===== config.mk =====
export PLATFORM = ihp-sg13g2
export DESIGN_NAME = regfile_wb_arbiter
export DESIGN_NICKNAME = d
export VERILOG_FILES = /design/src/rtl/regfile_wb_arbiter.sv
export SDC_FILE = /design/constraint.sdc
export NUM_CORES = 1
export LEC_CHECK = 0
export BUFFER_PORTS_ARGS = -buffer_cell sg13g2_buf_2
export CAP_MARGIN = 20
export CORE_AREA = 20 20 144 160
export DETAILED_ROUTE_END_ITERATION = 10
export DIE_AREA = 0 0 164 180
export PLACE_DENSITY = 0.48
export SYNTH_ARGS = -nofsm -noshare
export SYNTH_HDL_FRONTEND = slang
export SYNTH_SLANG_ARGS = --single-unit

===== constraint.sdc =====
create_clock -name clk -period 2.66 [get_ports clk]
set_input_delay 0.532 -clock clk [delete_from_list [all_inputs] [get_ports clk]]
set_output_delay 0.532 -clock clk [all_outputs]
set_load 0.005 [all_outputs]

===== src/rtl/regfile_wb_arbiter.sv =====
// regfile_wb_arbiter
//   Owns the single write port of the 8 x DATA_W register file. Three write-back
//   requesters (0 = ALU, 1 = load unit, 2 = move/immediate unit) are arbitrated
//   round-robin with valid/ready handshakes. The winner's address/data are
//   registered onto rf_we / rf_dst_add / rf_data_in, one cycle after the grant.
//   An 8-bit pending-write scoreboard lets the issue stage reserve destinations
//   and check two source addresses for outstanding writes.
//
// Optional feature (macro REGFILE_WB_FWD_EN):
//   Adds fwd_hit0/1 and fwd_data0/1 so a consumer can take the committing value
//   directly. chk_busyN is then masked by fwd_hitN, which removes the one-cycle
//   stall during the commit cycle.
//
// Ports:
//   clk, rst              clock; asynchronous active-high reset
//   req_valid/req_ready   per-requester handshake (ready is a one-hot grant)
//   req_addr, req_data    packed per-requester destination and data
//   wb_hold               blocks new grants for this cycle
//   rsv_valid/rsv_addr    destination reservation from issue; rsv_ready accepts
//   chk_addr0/1           source addresses; chk_busy0/1 flag pending writes
//   rf_we/rf_dst_add/rf_data_in   registered register-file write port
//   busy                  scoreboard bits
//   wb_err                sticky: write committed to an unreserved register
module regfile_wb_arbiter #(
  parameter int DATA_W = 21,
  parameter int ADDR_W = 3
) (
  input  logic                  clk,
  input  logic                  rst,
  input  logic [2:0]            req_valid,
  output logic [2:0]            req_ready,
  input  logic [3*ADDR_W-1:0]   req_addr,
  input  logic [3*DATA_W-1:0]   req_data,
  input  logic                  wb_hold,
  input  logic                  rsv_valid,
  input  logic [ADDR_W-1:0]     rsv_addr,
  output logic                  rsv_ready,
  input  logic [ADDR_W-1:0]     chk_addr0,
  input  logic [ADDR_W-1:0]     chk_addr1,
  output logic                  chk_busy0,
  output logic                  chk_busy1,
`ifdef REGFILE_WB_FWD_EN
  output logic                  fwd_hit0,
  output logic                  fwd_hit1,
  output logic [DATA_W-1:0]     fwd_data0,
  output logic [DATA_W-1:0]     fwd_data1,
`endif
  output logic                  rf_we,
  output logic [ADDR_W-1:0]     rf_dst_add,
  output logic [DATA_W-1:0]     rf_data_in,
  output logic [(1<<ADDR_W)-1:0] busy,
  output logic                  wb_err
);

  localparam int NREG = 1 << ADDR_W;

  logic [1:0]        rr_ptr;
  logic [1:0]        win;
  logic              grant_en;
  logic [ADDR_W-1:0] win_addr;
  logic [DATA_W-1:0] win_data;
  logic              rsv_fire;
  logic              commit_ok;
  logic              commit_bad;
  logic [NREG-1:0]   busy_nxt;

  // Winner search starts at rr_ptr; the illegal pointer value 3 behaves as 0.
  always_comb begin
    win = 2'd0;
    case (rr_ptr)
      2'd1:    win = req_valid[1] ? 2'd1 : (req_valid[2] ? 2'd2 : 2'd0);
      2'd2:    win = req_valid[2] ? 2'd2 : (req_valid[0] ? 2'd0 : 2'd1);
      default: win = req_valid[0] ? 2'd0 : (req_valid[1] ? 2'd1 : 2'd2);
    endcase
  end

  assign grant_en  = (|req_valid) & ~wb_hold;
  assign req_ready = grant_en ? (3'b001 << win) : 3'b000;

  always_comb begin
    win_addr = req_addr[ADDR_W-1:0];
    win_data = req_data[DATA_W-1:0];
    case (win)
      2'd1: begin
        win_addr = req_addr[ADDR_W +: ADDR_W];
        win_data = req_data[DATA_W +: DATA_W];
      end
      2'd2: begin
        win_addr = req_addr[2*ADDR_W +: ADDR_W];
        win_data = req_data[2*DATA_W +: DATA_W];
      end
      default: begin
        win_addr = req_addr[ADDR_W-1:0];
        win_data = req_data[DATA_W-1:0];
      end
    endcase
  end

  always_ff @(posedge clk or posedge rst) begin
    if (rst) begin
      rr_ptr     <= 2'd0;
      rf_we      <= 1'b0;
      rf_dst_add <= '0;
      rf_data_in <= '0;
    end else begin
      rf_we <= grant_en;
      if (grant_en) begin
        rr_ptr     <= (win == 2'd2) ? 2'd0 : win + 2'd1;
        rf_dst_add <= win_addr;
        rf_data_in <= win_data;
      end
    end
  end

  // A reservation colliding with a commit to the same register is refused so
  // the clear wins; issue simply retries next cycle.
  assign rsv_ready  = ~busy[rsv_addr] & ~(rf_we & (rf_dst_add == rsv_addr));
  assign rsv_fire   = rsv_valid & rsv_ready;
  assign commit_ok  = rf_we &  busy[rf_dst_add];
  assign commit_bad = rf_we & ~busy[rf_dst_add];

  always_comb begin
    busy_nxt = busy;
    if (commit_ok) busy_nxt[rf_dst_add] = 1'b0;
    if (rsv_fire)  busy_nxt[rsv_addr]   = 1'b1;
  end

  always_ff @(posedge clk or posedge rst) begin
    if (rst) begin
      busy   <= '0;
      wb_err <= 1'b0;
    end else begin
      busy <= busy_nxt;
      if (commit_bad) wb_err <= 1'b1;
    end
  end

`ifdef REGFILE_WB_FWD_EN
  assign fwd_hit0  = rf_we & (rf_dst_add == chk_addr0);
  assign fwd_hit1  = rf_we & (rf_dst_add == chk_addr1);
  assign fwd_data0 = rf_data_in;
  assign fwd_data1 = rf_data_in;
  assign chk_busy0 = busy[chk_addr0] & ~fwd_hit0;
  assign chk_busy1 = busy[chk_addr1] & ~fwd_hit1;
`else
  assign chk_busy0 = busy[chk_addr0];
  assign chk_busy1 = busy[chk_addr1];
`endif

endmodule


===== ihp-sg13g2_excerpts/config.mk =====
# From ihp-sg13g2/config.mk (excerpt)
# A value set with ?= is a default, which the design's own settings replace.
export DONT_USE_CELLS += \
sg13g2_lgcp_1 \
sg13g2_sighold \
sg13g2_slgcp_1 \
sg13g2_dfrbp_2
export CORE_MARGIN ?= 17.5
export PLACE_DENSITY ?= 0.65
export MIN_ROUTING_LAYER    ?= Metal2
export MAX_ROUTING_LAYER    ?= Metal5

===== ihp-sg13g2_excerpts/tech.lef =====
# From ihp-sg13g2/lef/sg13g2_tech.lef (excerpt)
LAYER Metal2
  TYPE ROUTING ;
  DIRECTION VERTICAL ;
  PITCH 0.48 ;
  WIDTH 0.20 ;
END Metal2
LAYER Metal3
  TYPE ROUTING ;
  DIRECTION HORIZONTAL ;
  PITCH 0.42 ;
  WIDTH 0.20 ;
END Metal3
LAYER Metal4
  TYPE ROUTING ;
  DIRECTION VERTICAL ;
  PITCH 0.48 ;
  WIDTH 0.20 ;
END Metal4
LAYER Metal5
  TYPE ROUTING ;
  DIRECTION HORIZONTAL ;
  PITCH 0.42 ;
  WIDTH 0.20 ;
END Metal5
# From ihp-sg13g2/lef/sg13g2_stdcell.lef (excerpt)
SITE CoreSite
  CLASS CORE ;
  SIZE 0.48 BY 3.78 ;
END CoreSite

===== ihp-sg13g2_excerpts/setRC.tcl =====
# From ihp-sg13g2/setRC.tcl (excerpt)
# Resistance in kohm and capacitance in pF, per um of wire. Final timing uses extracted values instead.
set_layer_rc -layer Metal2 -resistance 2.53519E-03 -capacitance 1.69121E-04
set_layer_rc -layer Metal3 -resistance 1.54329E-03 -capacitance 1.82832E-04
set_layer_rc -layer Metal4 -resistance 6.31424E-04 -capacitance 1.66454E-04
set_layer_rc -layer Metal5 -resistance 6.84051E-04 -capacitance 8.57431E-05
set_wire_rc -signal -resistance 2.07259E-03 -capacitance 1.73072E-04
set_wire_rc -clock -resistance 2.48603E-03 -capacitance 1.44812E-04

===== ihp-sg13g2_excerpts/cells.lib =====
/* Parts of the Liberty data used for synthesis and timing (excerpt, values as in the source).
   Cells: for some kinds of gate, the type with the most instances after synthesis of run 1. It also
   covers part of the worst setup path after layout of run 1. Some of that path's arcs have their
   delay table, with only the index points near the path's slews and loads. Where several tables fit
   an arc's edges, the slowest sets its delay; tables that set no delay on this path are left out.
   The other tables are samples, cut to their first index points. Other cells, attributes and tables
   are omitted. */
/* ihp-sg13g2/lib/sg13g2_stdcell_typ_1p20V_25C.lib */
library (sg13g2_stdcell_typ_1p20V_25C) {
  delay_model : table_lookup;
  capacitive_load_unit (1,pf);
  leakage_power_unit : "1pW";
  time_unit : "1ns";
  voltage_unit : "1V";
  nom_temperature : 25;
  nom_voltage : 1.2;
  operating_conditions (sg13g2_stdcell_typ_1p20V_25C) {
    process : 1;
    temperature : 25;
    voltage : 1.2;
  }
  power_lut_template (POWER_7x7ds1) {
    variable_1 : input_transition_time;
    variable_2 : total_output_net_capacitance;
  }
  lu_table_template (TIMING_DELAY_7x7ds1) {
    variable_1 : input_net_transition;
    variable_2 : total_output_net_capacitance;
  }
  power_lut_template (passive_POWER_7x1ds1) {
    variable_1 : input_transition_time;
  }
  cell (sg13g2_a21o_1) {
    area : 12.7008;
    pin (X) {
      direction : "output";
      function : "((A1*A2)+B1)";
      timing () {
        related_pin : "B1";
        timing_sense : positive_unate;
        timing_type : combinational;
        when : "(A1 * !A2)";
        cell_fall (TIMING_DELAY_7x7ds1) {
          index_1 ("0.0186, 0.0966, 0.174");
          index_2 ("0.001, 0.0234");
          values ( \
            "0.0901402, 0.154753", \
            "0.12255, 0.187535", \
            "0.146158, 0.212662" \
          );
        }
      }
    }
    pin (A1) {
      direction : "input";
      capacitance : 0.00271758;
    }
    pin (A2) {
      direction : "input";
      capacitance : 0.00280734;
    }
    pin (B1) {
      direction : "input";
      capacitance : 0.00263163;
    }
  }
  cell (sg13g2_a221oi_1) {
    area : 14.5152;
    pin (Y) {
      direction : "output";
      function : "!((A1*A2)+(B1*B2)+C1)";
      timing () {
        related_pin : "B1";
        timing_sense : negative_unate;
        timing_type : combinational;
        when : "(A1 * !A2 * B2 * !C1)";
        cell_rise (TIMING_DELAY_7x7ds1) {
          index_1 ("0.0186, 0.0966");
          index_2 ("0.0234, 0.039, 0.0648");
          values ( \
            "0.296232, 0.433787, 0.660945", \
            "0.32595, 0.464102, 0.691878" \
          );
        }
      }
    }
    pin (A1) {
      direction : "input";
      capacitance : 0.00296655;
    }
    pin (A2) {
      direction : "input";
      capacitance : 0.00300247;
    }
    pin (B1) {
      direction : "input";
      capacitance : 0.00292453;
    }
    pin (B2) {
      direction : "input";
      capacitance : 0.00302059;
    }
    pin (C1) {
      direction : "input";
      capacitance : 0.0028559;
    }
  }
  cell (sg13g2_buf_2) {
    area : 9.072;
    pin (X) {
      direction : "output";
      function : "A";
      timing () {
        related_pin : "A";
        timing_sense : positive_unate;
        timing_type : combinational;
        cell_rise (TIMING_DELAY_7x7ds1) {
          index_1 ("0.174, 0.3294, 0.6408");
          index_2 ("0.001, 0.0468, 0.078");
          values ( \
            "0.117733, 0.190429, 0.234213", \
            "0.152792, 0.229717, 0.272788", \
            "0.200937, 0.287749, 0.330368" \
          );
        }
        cell_fall (TIMING_DELAY_7x7ds1) {
          index_1 ("0.0186, 0.0966");
          index_2 ("0.001, 0.0468, 0.078");
          values ( \
            "0.0610477, 0.122568, 0.157706", \
            "0.0973287, 0.160149, 0.195372" \
          );
        }
      }
    }
    pin (A) {
      direction : "input";
      capacitance : 0.00261926;
    }
  }
  cell (sg13g2_dfrbpq_1) {
    area : 48.9888;
    cell_leakage_power : 510.516;
    pin (Q) {
      direction : "output";
      function : "IQ";
    }
    pin (CLK) {
      direction : "input";
      capacitance : 0.00276968;
      internal_power () {
        rise_power (passive_POWER_7x1ds1) {
          index_1 ("0.0186, 0.0966, 0.174");
          values ( \
            "0.0110468, 0.0106605, 0.0106869" \
          );
        }
      }
    }
    pin (D) {
      direction : "input";
      capacitance : 0.00141962;
    }
    pin (RESET_B) {
      direction : "input";
      capacitance : 0.00508666;
    }
    ff (IQ,IQN) {
      clear : "RESET_B'";
      clocked_on : "CLK";
      next_state : "D";
    }
  }
  cell (sg13g2_nand3_1) {
    area : 9.072;
    cell_leakage_power : 87.1848;
    pin (Y) {
      direction : "output";
      function : "!(A*B*C)";
    }
    pin (A) {
      direction : "input";
      capacitance : 0.00287977;
    }
    pin (B) {
      direction : "input";
      capacitance : 0.00300949;
    }
    pin (C) {
      direction : "input";
      capacitance : 0.00297917;
    }
  }
  cell (sg13g2_o21ai_1) {
    area : 9.072;
    cell_leakage_power : 126.64;
    pin (Y) {
      direction : "output";
      function : "!((A1+A2)*B1)";
      internal_power () {
        related_pin : "B1";
        rise_power (POWER_7x7ds1) {
          index_1 ("0.0186, 0.0966, 0.174");
          index_2 ("0.001, 0.0234");
          values ( \
            "0.00172614, 0.00224959", \
            "0.00156982, 0.00200902", \
            "0.00172095, 0.00186158" \
          );
        }
      }
    }
    pin (A1) {
      direction : "input";
      capacitance : 0.00337155;
    }
    pin (A2) {
      direction : "input";
      capacitance : 0.0033406;
    }
    pin (B1) {
      direction : "input";
      capacitance : 0.00320963;
    }
  }
}

After elaboration in Yosys (flattened, before gate mapping)
Index checks and enable logic that the tools add are counted.

cells by class
  add/sub/neg operators = 1
  order comparisons = 6
  equal/unequal tests = 5
  muxes and demuxes = 25
  bitwise logic cells = 13
  shift operators = 1
  reductions and logical operators = 3

operator list
  kind                 count
  $pmux 21 s2          1
  $lt 3x4->1 const B   4
  $mux 8               2
  $bmux 1 s3           4
  $mux 2               6
  $and 8x8->8          1
  $not 8->8            1
  $or 8x8->8           1
  $mux 1               7
  $and 1x1->1          6
  $demux 1 s3          2
  $ge 3x1->1 const B   2
  $pmux 3 s2           1
  $eq 2x1->1 const B   2
  $eq 2x2->1 const B   2
  $not 1->1            4
  $pmux 2 s2           1
  $eq 3x3->1           1
  $mux 3               1
  $reduce_or 3->1      1
  $shl 1x2->3 const A  1
  $add 2x1->2 const B  1
  $logic_and 1x1->1    2

storage, ports and cells
  input bits = 88
  output and inout port bits = 40
  word-level logic and storage cells = 60
  bits in registers = 36

Depth between registers and ports, before layout
Gate-level depths: netlist of run 1.

  depth after elaboration = 9
  depth in mapped cells = 6
  gate-level depth less buffers = 4

Least setup slack after synthesis of run 1
OpenSTA, ideal clock, no wires.

  kind = input to output
  start = input port req_valid[2]
  end = output port req_ready[0]
  stages = 4
  buffers on the path = 2
  arrival time = 1008 ps
  required time = 2128 ps
  slack = 1120 ps
  path through = or2_1 -> a221oi_1 -> buf_4 -> buf_8

between the ends
  cells in the longest elaborated chain, start to end = 5

RTL lines
  element               RTL line  RTL
  start: declaration    30        input logic [2:0] req_valid,
  $mux 2 (2 in series)  71        2'd1: win = req_valid[1] ? 2'd1 : (req_valid[2] ? 2'd2 : 2'd0);
  $pmux 2 s2            70        case (rr_ptr)
  $shl 1x2->3           78        assign req_ready = grant_en ? (3'b001 << win) : 3'b000;
  $mux 3 *              78
  end: declaration      31        output logic [2:0] req_ready,

Mark *: on every way between the ends. The rest lies on a longest branch, timed or not.

Worst setup path after layout of run 1
  start = input port req_valid[0]
  end = output port req_ready[1]

between the ends
  cells in the longest elaborated chain, start to end = 5

RTL lines
  element      RTL line  RTL
  $mux 1       72        2'd2: win = req_valid[2] ? 2'd2 : (req_valid[0] ? 2'd0 : 2'd1);
  $mux 2       72
  $pmux 2 s2   70
  $shl 1x2->3  78
  $mux 3 *     78

Marked as above.

The excerpt's cells in the synthesized netlist of run 1
cells by type
  cell                           count  area (µm²)
  o21ai_1                        44     399.2
  dfrbpq_1                       36     1763.6
  nand3_1                        29     263.1
  buf_2                          7      63.5
  a21o_1                         4      50.8
  a221oi_1                       2      29.0
  types not in the excerpt (22)  147    1588.5
  total                          269    4157.7

Cell delays on the worst setup path of the routed design of run 1
Extracted parasitics: loads include the wires, and delays are computed at the effective capacitance, not at the whole load.

launch
  kind = input to output
  input arrival = 0.5320 ns

arc by arc
  cell      timing arc  edges       wire delay to the input (ns)  slew at the input (ns)  load (pF)  cell delay (ns)  arrival at the output (ns)
  buf_2     A->X        fall->fall  0.0000                        0.0001                  0.0254     0.0848           0.6168
  a21o_1    B1->X       fall->fall  0.0001                        0.0502                  0.0083     0.1243           0.7413
  a221oi_1  B1->Y       fall->rise  0.0001                        0.0417                  0.0422     0.4703           1.2118
  buf_2     A->X        rise->rise  0.0006                        0.5716                  0.0167     0.2191           1.4315

at the end point
  arrival time = 1.4320 ns
  required time = 2.1280 ns
  slack = 0.6960 ns

==> results of run 1 <==
[power by group through the flow]
stage / Sequential [W] / Combinational, W / Clock [W]
after detailed placement: 0.00102 / 0.000466 / 0
after global placement: 0.00103 / 0.000461 / 0
after CTS: 0.00102 / 0.000466 / 0.000269
after global routing: 0.00103 / 0.000511 / 0.000291
after floorplan: 0.000981 / 0.000251 / 0
final: 0.00102 / 0.000458 / 0.000259
[layer usage]
layer   wire length (um)  global-route usage  vias to the layer above
Metal2              7020               0.151                     1108
Metal3              5930              0.0966                       44
Metal5                 0                   0                        -
Metal1                 -                   -                     1293
Metal4               226                   0                        0
[cell families (layout without fill, tap and decap cells)]
logic type             count (synthesis)  in the layout  synth area share
AO/OA/AOI/OAI                         79             79             0.190
XOR/XNOR                               3              3            0.0105
buffers and inverters                 27            177            0.0685
flip-flops                            36             36             0.424
multiplexers                           9              9            0.0589
AND/OR/NAND/NOR                      115            115             0.247
[area by class of cell]
cell class	instances	area [um^2]	area share
Timing Repair Buffer	157	1370	0.252
Multi-Input combinational cell	206	2110	0.388
Sequential cell	36	1760	0.325
Clock buffer	9	131	0.0240
Inverter	7	38.1	0.00701
Clock inverter	4	21.8	0.00401
[registers in the layout, indices dropped and copies added, names as in the netlist]
register    count
rf_data_in     21
busy            8
rf_dst_add      3
rr_ptr          2
rf_we           1
wb_err          1
[how the worst min path moves through the flow]
stage	from	end	slack, ps
6_report	wb_err	wb_err	290
5_1_grt	wb_err	wb_err	310
4_1_cts	wb_err	wb_err	290
3_5_place_dp	wb_err	wb_err	280
3_3_place_gp	wb_err	wb_err	280
2_1_floorplan	wb_err	wb_err	270
[through the flow]
step                 util  setup slack (ps)
floorplan               -              1120
global placement    0.313               738
detailed placement  0.313               662
CTS                 0.322               670
global route        0.322               535
finish              0.322               696
[worst max-delay path, stage by stage]
cell      delay (ps)
buf_2             80
a21o_1           120
a221oi_1         470
buf_2            220
[Yosys cell counts, drive strengths merged]
| master | n |
|---|---|
| nand3 | 29 |
| dfrbpq | 36 |
| nor2b | 5 |
| inv | 7 |
| nor3 | 2 |
| mux4 | 4 |
| nand3b | 5 |
| xnor2 | 3 |
| or3 | 2 |
| or2 | 4 |
| nor2 | 1 |
| nand2 | 28 |
| o21ai | 44 |
| buf | 20 |
| nand2b | 9 |
| and2 | 27 |
| a221oi | 2 |
| a21o | 4 |
| mux2 | 5 |
| a22oi | 25 |
| a21oi | 4 |
| nand4 | 3 |
==> out/results.txt, run 1 <==
Post-Syn Instances -> 269
# clock sinks -> 36
Nets -> 505
Setup crit start -> req_valid[0]
Post-CTS Hold Buffers -> 0
Skew final -> 5.98 ps
#FFs+latches synth -> 36
Initial antenna violation count -> 0
Slew Limit Fails -> 0
Status -> finished, final reports clean
Share of the synthesized area in the top cell type -> 0.424
DP Area -> 0.00528 mm^2
Worst reg2reg setup slack -> 1050 ps
Comb power frac -> 0.264
Synth Net Count -> 357
Syn_area_per_cell -> 15.5 um^2
Port Buffers -> 127
Leak -> 731 nW
P&R area growth vs syn -> 30.7%
Data arrival time of the worst path -> 1430 ps
Fmax -> 0.509 GHz
Max-fanout violation count -> 0
Class of the worst hold path -> reg -> reg
RR Endpoint -> rf_data_in[0]
GRT Resource Usage Total -> 0.0606
Placer congestion estimate -> 0.560
Power Dens Cells -> 319 mW/mm^2
Drt first-iter violations -> 150
Post-DRT Antenna Nets -> 0
Skew-Pair Late Insertion Delay -> 230 ps
Vias -> 2,445
H-tree Lvls -> 3
Int Pwr -> 0.00128 W
Non-filler cells in the finished layout -> 419
Flop pwr share -> 0.586
Crit Path Category -> in -> out
Share of cells above drive strength 1 -> 0.337
Core ar. -> 0.0169 mm^2
Fill cells -> 1,178
CP Max Fanout -> 7
Avg WL per Cell -> 31.5 um
Worst R2R Path Depth -> 6
Clk slew on worst S/H paths -> 40 ps
Vias in the first global route -> 2,631
Drt first pass iters -> 4
Sequential area share after synthesis -> 0.424
Netlist cell types -> 28
P_sw -> 0.000451 W
Most common cell after layout, fill and taps aside -> buf_2
Effective utilization at floorplan -> 0.247
DIE HEIGHT -> 180 um
Setup Fix Bufs, Post-CTS -> 0
Cell area after layout -> 0.00543 mm^2
Largest net degree at the start of global routing -> 9
Final wirelength -> 13,200 um
Worst-margin pin slew -> 572 ps
Max cap viols -> 0
Total Neg Setup Slack -> 0 ps
Vias per Instance -> 5.84
Min Tclk post-route -> 1960 ps
Sw frac -> 0.260
Clock Tree Root -> buf_4
Final hold vios -> 0
IO Pins -> 128
Final hold slack -> 288 ps
Die footprint -> 0.0295 mm^2
Worst vdd ir -> 3.82 mV
Total power -> 0.00173 W
Global-route wire length before repair -> 19,300 um
Remaining global-route overflow -> 0
Die W -> 164 um
Yosys warns -> 1
Startpoint Class -> primary input
Slew margin rel. -> 0.772
Worst Path Required -> 2130 ps
Clock buffer depth -> 2
PostCTS Resize Cnt -> 0
Depth of the worst hold-timing path -> 1
Number of CTS-inserted buffers -> 9
Area leader, netlist -> dfrbpq_1
Synth top area cells -> dfrbpq_1 42%, o21ai_1 9.6%, a22oi_1 6.5%
Reg2Reg Launch Point -> rr_ptr[1]
Rows -> 36
TritonCTS clock tree -> built
Most frequent cells in the layout -> 127 x buf_2, 44 x o21ai_1, 36 x dfrbpq_1
Placed wire-length estimate -> 11,100 um
RSZ-0062 raised after global routing -> false
Final Cycle Share -> 0.738
CP endpoint kind -> output port
Clock Power Share -> 0.149
Mapped Area -> 0.00416 mm^2
CP Capture Point -> req_ready[1]
# setup viols final -> 0
DRC violations left -> 0
# Taps -> 0
ANT cells -> 0
Dpl cells -> 406
Power figures use the tool's default switching activity.
==> inputs of run 2 (changes only) <==
--- a/config.mk
+++ b/config.mk
@@ -10,7 +10,7 @@
 export CORE_AREA = 20 20 144 160
 export DETAILED_ROUTE_END_ITERATION = 10
 export DIE_AREA = 0 0 164 180
-export PLACE_DENSITY = 0.48
+export PLACE_DENSITY = 0.5
 export SYNTH_ARGS = -nofsm -noshare
 export SYNTH_HDL_FRONTEND = slang
 export SYNTH_SLANG_ARGS = --single-unit
==> constraint.sdc (replaced) <==
create_clock -name clk -period 1.8 [get_ports clk]
set_input_delay 0.36 -clock clk [delete_from_list [all_inputs] [get_ports clk]]
set_output_delay 0.36 -clock clk [all_outputs]
set_load 0.005 [all_outputs]
==> out/results.txt, run 2 (synthesized netlist as in run 1, its figures left out) <==
Reg2Reg Launch Point -> rr_ptr[1]
Startpoint Class -> flop
Share of cells above drive strength 1 -> 0.340 (+0.00391)
Remaining global-route overflow -> 0 (unchanged)
Non-filler cells in the finished layout -> 423 (+0.95%)
Rows -> 36 (unchanged)
Slew Limit Fails -> 0 (unchanged)
Skew final -> 7.17 ps (+1.19 ps)
Final hold vios -> 0 (unchanged)
Vias per Instance -> 5.72 (-1.9%)
Clk slew on worst S/H paths -> 50 ps (about the same)
Worst Path Required -> 1440 ps (-690 ps)
Post-CTS Hold Buffers -> 0 (unchanged)
P&R area growth vs syn -> 31.5%
Post-DRT Antenna Nets -> 0 (unchanged)
Global-route wire length before repair -> 19,000 um (-1.8%)
Vias in the first global route -> 2,581 (-1.9%)
Initial antenna violation count -> 0 (unchanged)
DIE HEIGHT -> 180 um (unchanged)
Clock Tree Root -> buf_4
# Taps -> 0 (unchanged)
Avg WL per Cell -> 30.8 um (-2.2%)
Nets -> 509 (+0.79%)
Class of the worst hold path -> reg -> reg
Data arrival time of the worst path -> 1090 ps (-340 ps)
Final wirelength -> 13,000 um (-1.3%)
Most flop-heavy register -> rf_data_in
Clock buffer depth -> 2 (unchanged)
Max-fanout violation count -> 0 (unchanged)
RR Endpoint -> rf_data_in[13]
RSZ-0062 raised after global routing -> false
H-tree Lvls -> 3 (unchanged)
Worst hold start -> wb_err
Placed wire-length estimate -> 10,900 um (-2.2%)
Worst slack, placed -> 431 ps (-230 ps)
Fmax -> 0.690 GHz
Die footprint -> 0.0295 mm^2 (unchanged)
PostCTS Resize Cnt -> 0 (unchanged)
Depth of the worst hold-timing path -> 1 (unchanged)
Total power -> 0.00256 W (+48%)
Dpl cells -> 410 (+0.99%)
TritonCTS clock tree -> built
Die W -> 164 um (unchanged)
Worst R2R Path Depth -> 5 (-1)
ANT cells -> 0 (unchanged)
IO Pins -> 128 (unchanged)
Skew-Pair Late Insertion Delay -> 230 ps (about the same)
Final setup margin -> 351 ps (-345 ps)
Biggest regs -> rf_data_in x21, busy x8, rf_dst_add x3
Slew margin rel. -> 0.899 (+0.127)
Most frequent cells in the layout -> 130 x buf_2, 44 x o21ai_1, 36 x dfrbpq_1
Status -> finished, final reports clean
# clock sinks -> 36 (unchanged)
Final hold slack -> 283 ps (-4.87 ps)
Min Tclk post-route -> 1450 ps
Hold path endpoint -> wb_err
Final Cycle Share -> 0.805
Max FFs per register -> 21 (unchanged)
Total Neg Setup Slack -> 0 ps (unchanged)
GRT Resource Usage Total -> 0.0593 (-0.00137)
Largest net degree at the start of global routing -> 9 (unchanged)
Placer congestion estimate -> 0.562 (+0.36%)
DRC violations left -> 0 (unchanged)
Vias -> 2,421 (-0.98%)
Worst vdd ir -> 4.23 mV (+11%)
Worst reg2reg setup slack -> 580 ps (-470 ps)
Number of CTS-inserted buffers -> 9 (unchanged)
Drt first pass iters -> 4 (unchanged)
Worst-margin pin slew -> 253 ps (-318 ps)
# setup viols final -> 0 (unchanged)
Port Buffers -> 127 (unchanged)
Drt first-iter violations -> 103 (-31%)
Leak -> 730 nW (-0.12%)
Effective utilization at floorplan -> 0.247 (unchanged)
Setup Fix Bufs, Post-CTS -> 0 (unchanged)
Power Dens Cells -> 469 mW/mm^2 (+47%)
Crit Path Category -> reg -> out
Most common cell after layout, fill and taps aside -> buf_2
Max cap viols -> 0 (unchanged)
CP Max Fanout -> 8 (+1)
Core ar. -> 0.0169 mm^2 (unchanged)
CP endpoint kind -> output port
[run 2: cell count changes in the layout (fill, tap and decap cells not counted)]
cell and delta:
buf_2 +3, buf_1 +1
[run 2: worst max-delay path: stages (launching register included)]
cell and delay [ps]:
dfrbpq_1 280, xnor2_1 130, nand4_1 220, o21ai_1 80
nor3_1 60, buf_2 80
[run 2: report_power, final]
part	switching, W	internal (W)
logic	0.000309	0.000373
registers	0.000168	0.00133
clock network	0.000191	0.000190
total	0.000668	0.00190
[run 2: area by class of cell]
| cell class | count | area, um^2 |
|---|---|---|
| fill | 1171 | 11400 |
| clock inverter | 4 | 21.8 |
| timing repair buffer | 161 | 1400 |
| inverter | 7 | 38.1 |
| sequential | 36 | 1760 |
| multi-input combinational | 206 | 2110 |
| clock buffer | 9 | 131 |
[run 2: worst max-delay path by stage]
stage                  start             end  slack [ps]  depth (start not counted)
6_report       rf_dst_add[1]       rsv_ready         350                          5
5_1_grt        rf_dst_add[1]       rsv_ready         270                          5
4_1_cts        rf_dst_add[1]       rsv_ready         350                          5
3_5_place_dp    req_valid[2]   rf_data_in[4]         430                          7
3_3_place_gp    req_valid[2]  rf_data_in[19]         430                          7
2_1_floorplan   req_valid[2]    req_ready[0]         600                          4
[run 2: metrics by stage]
stage,cell area (um^2),util
4_1_cts,5470,0.325
5_1_grt,5470,0.325
3_5_place_dp,5320,0.315
2_1_floorplan,4160,-
3_3_place_gp,5320,0.315
6_report,5470,0.325
[run 2: layer usage]
layer   vias up  track usage  wire [um]
Metal2     1097        0.143       6890
Metal3       24       0.0984       6050
Metal4        0            0         70
Metal5        -            0          0
Metal1     1300            -          -
